[config.mk]
export PLATFORM = ihp-sg13g2
export DESIGN_NAME = crd_phase_sequencer
export DESIGN_NICKNAME = d
export VERILOG_FILES = /design/src/rtl/crd_phase_sequencer.sv
export SDC_FILE = /design/constraint.sdc
export NUM_CORES = 1
export LEC_CHECK = 0
export ABC_AREA = 1
export BUFFER_PORTS_ARGS = -buffer_cell sg13g2_buf_2
export CORE_MARGIN = 20
export CORE_UTILIZATION = 51
export CTS_CLUSTER_DIAMETER = 80
export DETAILED_ROUTE_END_ITERATION = 8
export PLACE_DENSITY = 0.77
export SYNTH_ARGS = -nofsm -noshare
export SYNTH_HDL_FRONTEND = slang
export SYNTH_SLANG_ARGS = --single-unit
[constraint.sdc]
create_clock -name clk -period 1.96 [get_ports clk]
set_clock_uncertainty 0.2 [all_clocks]
set_input_delay 0 -clock clk [delete_from_list [all_inputs] [get_ports clk]]
set_output_delay 0 -clock clk [all_outputs]
set_load 0.1 [all_outputs]
[src/rtl/crd_phase_sequencer.sv]
// CRD regression datapath scheduler: LOAD, inverse iterations,
// then XY_ACC -> ALFA -> SUM/RES per window.
module crd_phase_sequencer #(
  parameter int NSAMP   = 175,
  parameter int NCH     = 5,
  parameter int NWIN_W  = 13,
  parameter int RD_LAT  = 1,
  parameter int INV_TMO = 1023
) (
  input  logic              clk,
  input  logic              rst,
  input  logic              start,
  input  logic              abort,
  input  logic [NWIN_W-1:0] cfg_nwin,
  input  logic              in_valid,
  input  logic              inv_done,
  output logic              ld_we,
  output logic [2:0]        ld_ch,
  output logic [7:0]        ld_addr,
  output logic              inv_start,
  output logic [7:0]        inv_idx,
  output logic              y_ready,
  output logic [7:0]        rd_addr,
  output logic              acc_clr,
  output logic              acc_en,
  output logic [7:0]        acc_addr,
  output logic              alfa_en,
  output logic              sum_en,
  output logic [7:0]        sum_addr,
  output logic              res_en,
  output logic [7:0]        res_addr,
  output logic              win_done,
  output logic [NWIN_W-1:0] win_idx,
  output logic              busy,
  output logic              done,
  output logic              err
);

  localparam int TW = $clog2(INV_TMO + 1);
  localparam logic [7:0]    A_LAST   = 8'(NSAMP - 1);
  localparam logic [2:0]    CH_LAST  = 3'(NCH - 1);
  localparam logic [8:0]    XY_LAST  = 9'(NSAMP + RD_LAT - 1);
  localparam logic [8:0]    N9       = 9'(NSAMP);
  localparam logic [TW-1:0] TMO_LAST = TW'(INV_TMO - 1);

  typedef enum logic [3:0] {
    S_IDLE, S_LOAD, S_ISSUE, S_WAIT, S_XY,
    S_ALFA, S_SUM, S_WEND, S_DONE, S_ERR
  } state_t;

  state_t state, state_n;
  logic [2:0]        ch, ch_n;
  logic [7:0]        addr, addr_n;
  logic [7:0]        k, k_n;
  logic [TW-1:0]     tmo, tmo_n;
  logic [8:0]        cnt, cnt_n;
  logic [NWIN_W-1:0] w, w_n;
  logic [NWIN_W-1:0] nwin, nwin_n;

  always_ff @(posedge clk or negedge rst) begin
    if (!rst) begin
      state <= S_IDLE;
      ch    <= '0;
      addr  <= '0;
      k     <= '0;
      tmo   <= '0;
      cnt   <= '0;
      w     <= '0;
      nwin  <= '0;
    end else begin
      state <= state_n;
      ch    <= ch_n;
      addr  <= addr_n;
      k     <= k_n;
      tmo   <= tmo_n;
      cnt   <= cnt_n;
      w     <= w_n;
      nwin  <= nwin_n;
    end
  end

  always_comb begin
    state_n = state;
    ch_n    = ch;
    addr_n  = addr;
    k_n     = k;
    tmo_n   = tmo;
    cnt_n   = cnt;
    w_n     = w;
    nwin_n  = nwin;
    unique case (state)
      S_IDLE, S_DONE, S_ERR: begin
        if (start) begin
          state_n = S_LOAD;
          nwin_n  = cfg_nwin;
          ch_n    = '0;
          addr_n  = '0;
          k_n     = '0;
          tmo_n   = '0;
          cnt_n   = '0;
          w_n     = '0;
        end
      end
      S_LOAD: begin
        if (in_valid) begin
          if (addr == A_LAST) begin
            addr_n = '0;
            if (ch == CH_LAST) begin
              ch_n    = '0;
              state_n = S_ISSUE;
            end else begin
              ch_n = ch + 3'd1;
            end
          end else begin
            addr_n = addr + 8'd1;
          end
        end
      end
      S_ISSUE: begin
        tmo_n   = '0;
        state_n = S_WAIT;
      end
      S_WAIT: begin
        if (inv_done) begin
          if (k == A_LAST) begin
            cnt_n   = '0;
            state_n = (nwin == '0) ? S_DONE : S_XY;
          end else begin
            k_n     = k + 8'd1;
            state_n = S_ISSUE;
          end
        end else if (tmo == TMO_LAST) begin
          state_n = S_ERR;
        end else begin
          tmo_n = tmo + TW'(1);
        end
      end
      S_XY: begin
        if (cnt == XY_LAST) begin
          cnt_n   = '0;
          state_n = S_ALFA;
        end else begin
          cnt_n = cnt + 9'd1;
        end
      end
      S_ALFA: begin
        cnt_n   = '0;
        state_n = S_SUM;
      end
      S_SUM: begin
        if (cnt == N9) begin
          cnt_n   = '0;
          state_n = S_WEND;
        end else begin
          cnt_n = cnt + 9'd1;
        end
      end
      S_WEND: begin
        if (w == nwin - NWIN_W'(1)) begin
          state_n = S_DONE;
        end else begin
          w_n     = w + NWIN_W'(1);
          cnt_n   = '0;
          state_n = S_XY;
        end
      end
      default: state_n = S_IDLE;
    endcase
    // abort wins over everything, including a same-cycle start
    if (abort) state_n = S_IDLE;
  end

  assign ld_we     = (state == S_LOAD) && in_valid;
  assign ld_ch     = ch;
  assign ld_addr   = addr;
  assign inv_start = (state == S_ISSUE);
  assign inv_idx   = k;
  assign y_ready   = (state == S_XY) && (cnt < N9);
  assign rd_addr   = y_ready ? cnt[7:0] : '0;
  assign acc_clr   = (state == S_XY) && (cnt == '0);
  assign alfa_en   = (state == S_ALFA);
  assign sum_en    = (state == S_SUM) && (cnt < N9);
  assign sum_addr  = sum_en ? cnt[7:0] : '0;
  assign win_done  = (state == S_WEND);
  assign win_idx   = win_done ? w : '0;
  assign done      = (state == S_DONE);
  assign err       = (state == S_ERR);
  assign busy      = !(state inside {S_IDLE, S_DONE, S_ERR});

  logic [RD_LAT-1:0] ye_d;
  logic [7:0]        ra_d [RD_LAT];

  // read-latency alignment for the accumulator and the 1-cycle residual lag
  always_ff @(posedge clk or negedge rst) begin
    if (!rst) begin
      ye_d     <= '0;
      res_en   <= 1'b0;
      res_addr <= '0;
      for (int i = 0; i < RD_LAT; i++) ra_d[i] <= '0;
    end else if (abort) begin
      ye_d     <= '0;
      res_en   <= 1'b0;
      res_addr <= '0;
      for (int i = 0; i < RD_LAT; i++) ra_d[i] <= '0;
    end else begin
      ye_d[0]  <= y_ready;
      ra_d[0]  <= rd_addr;
      for (int i = 1; i < RD_LAT; i++) begin
        ye_d[i] <= ye_d[i-1];
        ra_d[i] <= ra_d[i-1];
      end
      res_en   <= sum_en;
      res_addr <= sum_addr;
    end
  end

  assign acc_en   = ye_d[RD_LAT-1];
  assign acc_addr = ra_d[RD_LAT-1];

endmodule

Yosys cells after proc, flatten, opt, wreduce, memory -nomap -nowiden
Index checks and enable logic that the tools add are counted.

Magnitude comparators: 1. Mux-type cells: 45. Reduce and logical (&&, ||, !) cells: 24. Equality and inequality tests: 31. Add/subtract/negate cells: 7.

Operators by type and width (count): $mux 8 (9); $mux 4 (12); $mux 9 (5); $pmux 9 s5 (1); $mux 13 (3); $pmux 4 s8 (1); $pmux 8 s2 (2); $mux 10 (3); $pmux 10 s3 (1); $pmux 13 s2 (1); $ne 2x2->1 const B (9); $ne 3x3->1 const B (6); $add 8x1->8 const B (2); $eq 4x3->1 const B (4); $eq 8x8->1 const B (2); $add 13x1->13 const B (1); $eq 13x13->1 (1); $logic_not 13->1 (1); $sub 13x1->13 const B (1); $mux 3 (4); $reduce_and 4->1 (3); $add 10x1->10 const B (1); $eq 10x10->1 const B (1); $add 9x1->9 const B (1); 23 further kinds (33).

Input bits: 19. Bits in registers: 86. Output and inout port bits: 76. Word-level logic and storage cells: 120.

Depth between registers and ports, before layout
Gate-level depths: netlist of the first run.

Depth after elaboration: 6. Depth in mapped cells: 19.

Worst setup path before layout of the first run
OpenSTA, ideal clock, no wires.

Path type: reg2out. Start point: register cnt[2]. End point: output sum_addr[0]. Arrival time: 2.938 ns. Stages on the path, launching flop included: 13. Required time: 1.760 ns. Setup slack: -1.178 ns. Path buffers: 1. Cell sequence: dfrbpq_1 -> inv_1 -> nor2_1 -> inv_1 -> nor2_1 -> nor2_1 -> inv_1 -> nand2_1 -> nand3_1 -> nor4_1 -> inv_1 -> buf_1 -> nor2_1.

Longest elaborated chain between the ends: 3.

RTL lines: start, declared (RTL line 56) `logic [8:0] cnt, cnt_n;`; start signal, assigned (RTL line 76) `cnt <= cnt_n;`; $lt 9x8->1 (RTL line 182) `assign sum_en = (state == S_SUM) && (cnt < N9);`; $logic_and 1x1->1 (RTL line 182); named net sum_en (RTL line 28) `output logic sum_en,`; $mux 8 (RTL line 183) `assign sum_addr = sum_en ? cnt[7:0] : '0;`; end, declared (RTL line 29) `output logic [7:0] sum_addr,`.

The timed path passes the listed nets, and every way through them passes these cells.

Final worst setup path of the first run
Start point: register nwin[0]. End point: register w[0].

Longest elaborated chain between the ends: 4.

RTL lines: start, declared (RTL line 58) `logic [NWIN_W-1:0] nwin, nwin_n;`; start signal, assigned (RTL line 78) `nwin <= nwin_n;`; $sub 13x1->13 (RTL line 159) `if (w == nwin - NWIN_W'(1)) begin`; $eq 13x13->1 (RTL line 159); $ne 2x2->1 (no source line); $reduce_and 3->1 (no source line); end signal, assigned (RTL line 77) `w <= w_n;`; end, declared (RTL line 57) `logic [NWIN_W-1:0] w, w_n;`.

Every way passes these cells. A chain may end at the register's enable or synchronous reset.

==> impl_results.md, run 1 <==
- Status: finished, violations left
- Failing checks: fanout limit, setup timing
- Seq cells post-synth: 86
- CTS tree: done
- Leak: 389 nW
- Synth Warn #: 1
- Filler instances: 791
- Cell taking the most area after synthesis: dfrbpq_1
- Fmax: 481 MHz
- DRC violations left: 0
- WL per Instance: 22.1 µm
- Antenna violations before repair: 0
- Register Area: 4220 µm²
- Via density per instance: 5.57
- Final setup viols: 23
- Hold path depth: 4
- Post-synthesis cell type count: 28
- Via count of the routed design: 4612
- CTS Buffer Depth: 2
- CTS H-tree depth: 4
- Synth top cells by count: nand2_1, inv_1, nor2_1, dfrbpq_1, nand3_1
- DP Worst Slack: -54.7 ps
- Synth top area cells: dfrbpq_1, nand2_1, nor2_1
- Initial DRT Pass Iterations: 5
- Final min period: 2080 ps
- Worst endpoint data arrival time: 2090 ps
- Synth Cell Area: 8640 µm²
- Critical setup path kind: flop to flop
- Worst-Skew Late Latency: 330 ps
- Post-route setup slack: -120 ps
- RePlAce Congestion: 0.492
- Avg Inst Size Synth: 13.6 µm²
- Top_reg_cell synth: dfrbpq_1
- Syn Inst Count: 634
- Crit-path max FO: 8
- Max-fanout violation count: 1
- Detail Placement HPWL: 14.2 mm
- Pwr dens: 473 nW/µm²
- Core Box Area: 16200 µm²
- CTS clk-pin slew, worst paths: 30 ps
- Final hold slack: 23.6 ps
- I/O pin count: 95
- Setup TNS: -2420 ps
- Slew headroom: 89.6%
- Register area share after synthesis: 48.8%
- # clock sinks: 86
- First-pass GRT wire length: 29.6 mm
- RSZ-0062 raised after global routing: true
- GRT overflow: 0
- Number of DRC markers in iteration 0: 239
- Crit. End Element: flop
- Vias in the first global route: 4679
- Area growth syn-to-layout: 28.4%
- Remaining antenna violation count: 0
- Post-Route WL: 18.3 mm
- # rows: 33
- Max stage delay on crit path: 200 ps
- DIE AREA: 28900 µm²
- Placed cell area: 9940 µm²
- Req. time, crit path: 1970 ps
- Fin. Hold Viols: 0
- Max VDD drop: 8.06 mV
- Crit start category: flop
- Global Route Usage Sum: 8.85%
- Count leader, synth: nand2_1
- TritonCTS Buffers: 17
- Fin. max-slew vios: 0
- Area of the multi-input gates: 3900 µm²
- Num tapcells: 0
- Crit-path cells: nor2_2 > nand4_1 > nor3_2 > nand3_1 > buf_1 > nand2_2 > xnor2_1 > nor2b_1 > nand3_1 > nor2b_2 > nand3_1 > buf_4 > nand2_2 > buf_8 > nand2_2 > nand2_2
- R2R depth: 16
- Final core occ: 68.6%
- Design area: 11100 µm²
- Initial Util: 53.4%
- Root Buffer: buf_4
- Tcrit/Tclk final: 106%
- N_diodes: 0
- Die width: 170 µm
- Share of the synthesized area in the top cell type: 48.8%
- Maxcap violations: 0
- Fraction of layout cells with a size suffix above 1: 26.7%
- Largest net degree at the start of global routing: 17
- Post-synthesis net count: 653
- Crit-path most repeated cell: nand2_2
- Port bufs: 94
- Actual slew at the worst max-slew pin: 260 ps
- Nets: 839
- Hold Path Class: input pin to flop
- Die Y: 170 µm
- Worst path slowest cell: nand3_1
-- path summary, 6_finish.rpt --
kind	from	end	slack, ps
setup / recovery	nwin[0]	w[0]	-120
hold / removal	cfg_nwin[12]	nwin[12]	20
setup reg to reg	nwin[0]	w[0]	-120
hold reg to reg	cnt[7]	cnt[7]	100
max in group asynchronous	rst	nwin[2]	940
min in group asynchronous	rst	inv_idx[7]	50
-- kinds of logic after synthesis --
group | share of synthesized area, %
compound gates | 6.11
buf+inv | 8.53
flops | 48.8
xor+xnor | 2.35
mux | 0.420
simple gates | 33.8
-- layout make-up --
class / count / share of cell area, %
sequential: 86 / 38.1
timing repair buffer: 181 / 17.3
multi-input combinational: 426 / 35.2
clock inverter: 10 / 0.491
clock buffer: 17 / 3.54
inverter: 108 / 5.43
-- routing by layer --
metal	global-route usage, %	vias up	wire, µm
Metal2	24.4	2072	10400
Metal3	12.4	107	7320
Metal5	0	-	0
Metal4	0.0318	0	586
Metal1	-	2433	-
-- power breakdown --
part / total, W / internal, W / switching [W]
Sequential: 0.00278 / 0.00267 / 0.000104
Combinational: 0.00137 / 0.000476 / 0.000898
Clock: 0.00109 / 0.000630 / 0.000459
-- through the flow --
| step | std cells | power (W) |
|---|---|---|
| 2_1_floorplan | 634 | 0.00371 |
| 3_3_place_gp | 765 | 0.00405 |
| 3_5_place_dp | 765 | 0.00409 |
| 4_1_cts | 822 | 0.00524 |
| 5_1_grt | 828 | 0.00548 |
| 6_report | 828 | 0.00524 |
-- registers in the layout, summed over array words and instances, names as in the netlist --
| signal | flops |
|---|---|
| state | 4 |
| res_en | 1 |
| acc_en | 1 |
| acc_addr | 8 |
| ld_addr | 8 |
| inv_idx | 8 |
| w | 13 |
| tmo | 10 |
| cnt | 9 |
| res_addr | 8 |
| nwin | 13 |
| ld_ch | 3 |
-- worst max-delay path: cells and delay by family (launching register included) --
kind                   cells  cell delay [ps]
XOR/XNOR                   1               90
buffers and inverters      3              340
flip-flops                 1              190
AND/OR/NAND/NOR           12             1150
-- placed cells by master, fill, tap and decap left out --
master / Yosys / final
nand3b_1: 1 / 1
nand2_1: 122 / 99
a21oi_1: 26 / 26
dfrbpq_1: 86 / 82
buf_2: 1 / 72
nor4_2: 0 / 2
and2_1: 1 / 1
nand2b_1: 5 / 5
inv_1: 108 / 112
dlygate4sd3_1: 0 / 21
nor3_1: 25 / 23
inv_2: 0 / 5
nor2b_2: 2 / 2
inv_4: 0 / 1
xnor2_1: 12 / 12
nand2_2: 23 / 46
a221oi_1: 1 / 1
nor4_1: 9 / 7
dfrbpq_2: 0 / 4
and3_1: 1 / 1
nor2_2: 8 / 33
a22oi_1: 3 / 3
nor3_2: 4 / 6
nand4_1: 8 / 8
mux2_1: 2 / 2
nor2_1: 106 / 81
buf_1: 8 / 55
nor2b_1: 2 / 2
nand3_1: 36 / 36
buf_8: 1 / 21
o21ai_1: 27 / 27
xor2_1: 2 / 2
buf_4: 4 / 29
-- what timing repair did --
action	CTS	global route
setup endpoints to repair	46	55
hold endpoints to repair	79	0
hold buffers	21	0
resized for setup	42	12
pin swaps	6	6
setup buffers	9	7
(Power assumes the default switching activity.)
==> inputs of run 2 (changes only) <==
--- a/config.mk
+++ b/config.mk
@@ -7,10 +7,13 @@
 export LEC_CHECK = 0
 export ABC_AREA = 1
 export BUFFER_PORTS_ARGS = -buffer_cell sg13g2_buf_2
+export CELL_PAD_IN_SITES_DETAIL_PLACEMENT = 1
+export CELL_PAD_IN_SITES_GLOBAL_PLACEMENT = 1
 export CORE_MARGIN = 20
-export CORE_UTILIZATION = 51
+export CORE_UTILIZATION = 39
 export CTS_CLUSTER_DIAMETER = 80
 export DETAILED_ROUTE_END_ITERATION = 8
+export GPL_TIMING_DRIVEN = 0
 export PLACE_DENSITY = 0.77
 export SYNTH_ARGS = -nofsm -noshare
 export SYNTH_HDL_FRONTEND = slang
==> run 2 against run 1 <==
Effect of this change: the run still ends with fanout limit, setup timing unresolved; worst hold slack improved by 24 ps; core utilization is 13 points lower; setup slack better by 27 ps; total power up 17%; global-route usage decreased by 0.73 points; highest routed layer unchanged.
==> impl_results.md, run 2 (synthesized netlist as in run 1, its figures left out) <==
- Remaining antenna violation count: 0 (unchanged)
- Hold path depth: 4 (unchanged)
- RePlAce Congestion: 0.525 (+6.8%)
- Placed cell area: 9850 µm² (-0.89%)
- Via count of the routed design: 4718 (+2.3%)
- Num tapcells: 0 (unchanged)
- DIE AREA: 35600 µm² (+23%)
- Via density per instance: 5.64 (+1.3%)
- Max-fanout violation count: 1 (unchanged)
- DRC violations left: 0 (unchanged)
- Slew headroom: 89.1% (-0.53 points)
- Req. time, crit path: 1940 ps (-30 ps)
- Max stage delay on crit path: 170 ps (-30 ps)
- Antenna violations before repair: 0 (unchanged)
- Post-Route WL: 21.9 mm (+19%)
- Pwr dens: 519 nW/µm² (+9.9%)
- Fmax: 487 MHz (+1.3%)
- Most frequent cells in the layout: inv_1, nand2_1, buf_2
- Area growth syn-to-layout: 37.2%
- Final setup viols: 22 (-4.3%)
- Most common cell after layout, fill and taps aside: inv_1
- Crit start category: flop
- Crit-path most repeated cell: nand2_2
- Largest registers: nwin x13, w x13, tmo x10
- CTS H-tree depth: 4 (unchanged)
- Final min period: 2050 ps (-27.0 ps)
- Global Route Usage Sum: 8.12% (-0.73 points)
- I/O pin count: 95 (unchanged)
- Failing checks: fanout limit, setup timing
- Initial DRT Pass Iterations: 5 (unchanged)
- WL per Instance: 26.2 µm (+18%)
- Max VDD drop: 7.31 mV (-9.3%)
- Critical setup path kind: flop to flop
- Fraction of layout cells with a size suffix above 1: 32.1% (+5.4 points)
- First-pass GRT wire length: 33.8 mm (+14%)
- Tcrit/Tclk final: 105% (-1.4 points)
- CTS clk-pin slew, worst paths: 30 ps (about the same)
- Status: finished, violations left
- Hold Path Class: input pin to flop
- Leak: 586 nW (+51%)
- Initial Util: 40.5% (-13 points)
- Crit-path max FO: 6 (-2)
- RSZ-0062 raised after global routing: true
- Fin. Hold Viols: 0 (unchanged)
- CTS Buffer Depth: 2 (unchanged)
- Worst-Skew Late Latency: 300 ps (-30 ps)
- Crit-path cells: buf_2 > nand2_1 > nand3b_1 > nor2_1 > nand2_1 > nor2_2 > nand2_1 > nor2_2 > nand2_2 > nor2b_2 > nand3_1 > nor2b_2 > nand3_1 > buf_4 > nand2_2 > buf_2 > buf_8 > nand2_2 > nand2_2
- Area of the multi-input gates: 4000 µm² (+2.5%)
- GRT overflow: 0 (unchanged)
- TritonCTS Buffers: 17 (unchanged)
- Vias in the first global route: 4966 (+6.1%)
- R2R depth: 19 (+3)
- Fin. max-slew vios: 0 (unchanged)
- Detail Placement HPWL: 16.3 mm (+15%)
- Port bufs: 93 (-1.1%)
- N_diodes: 0 (unchanged)
- Post-route setup slack: -92.9 ps (+27.0 ps)
- Finished Layout Cells: 836 (+0.97%)
- Number of DRC markers in iteration 0: 215 (-10%)
- Filler instances: 1479 (+87%)
- Root Buffer: buf_8
- Actual slew at the worst max-slew pin: 273 ps (+13.2 ps)
- Inst Count DP: 755 (-1.3%)
- Design area: 11800 µm² (+6.9%)
- Crit. End Element: flop
- # rows: 38 (+15%)
- Largest net degree at the start of global routing: 17 (unchanged)
- Core Box Area: 21300 µm² (+32%)
- Die Y: 189 µm (+11%)
- Die width: 189 µm (+11%)
- Register Area: 4220 µm² (about the same)
- CTS tree: done
- Worst path slowest cell: dfrbpq_1
- # clock sinks: 86 (unchanged)
- Worst endpoint data arrival time: 2030 ps (-60 ps)
- Maxcap violations: 0 (unchanged)
- Final hold slack: 47.4 ps (+23.8 ps)
- Nets: 842 (+0.36%)
==> run 2: changes by cell type in the layout (fill, tap and decap cells not counted), sizes merged <==
| cell | delta |
|---|---|
| buf | +8 |
==> run 2: worst paths after layout <==
kind                              from          end  slack [ps]
setup / recovery              state[0]         w[0]         -90
hold / removal             cfg_nwin[4]      nwin[4]          50
setup reg to reg              state[0]         w[0]         -90
hold reg to reg                 cnt[7]       cnt[7]         100
max in group asynchronous          rst  res_addr[5]         580
min in group asynchronous          rst  res_addr[0]         230
==> run 2: cell type report <==
| class | instances | area share [%] |
|---|---|---|
| Buffer | 14 | 1.39 |
| Clock buffer | 22 | 6.63 |
| Clock inverter | 10 | 0.459 |
| Inverter | 108 | 5.28 |
| Multi-Input combinational cell | 426 | 33.7 |
| Sequential cell | 86 | 35.7 |
| Timing Repair Buffer | 170 | 16.9 |
==> run 2: repair_timing <==
item / 4_1_cts / 5_1_grt
endpoints found under the hold margin: 45 / 0
gates resized for setup: 65 / 58
pin swaps: 9 / 14
hold buffers: 21 / 0
setup endpoints to repair: 63 / 66
setup buffers: 16 / 13
==> run 2: power by group <==
group          total (W)  switching (W)  internal (W)
clock            0.00186       0.000593       0.00127
combinational    0.00151       0.000965      0.000543
sequential       0.00279       0.000108       0.00268
total            0.00615        0.00167       0.00449
==> run 2: metrics by stage <==
step	utilization [%]	TNS [ps]	total power, W	setup slack [ps]
final	55.6	-1420	0.00615	-92.9
after global routing	55.6	-5840	0.00640	-273
after CTS	53.9	-1930	0.00611	-122
after detailed placement	46.2	-7110	0.00406	-436
after global placement	45.3	-2710	0.00398	-155
after floorplan	-	-4490	0.00371	-221
==> run 2: critical path: cells and delay by family, from the launching register on <==
family | cells | cell delay [ps]
flops | 1 | 170
simple gates | 15 | 1180
buf+inv | 4 | 380
==> run 2: metal layers <==
metal | GRT usage [%] | routed length (µm) | share of wire, %
Metal5 | 0 | 0 | 0
Metal4 | 0 | 328 | 1.5
Metal3 | 12.4 | 9100 | 42
Metal2 | 21.1 | 12400 | 57
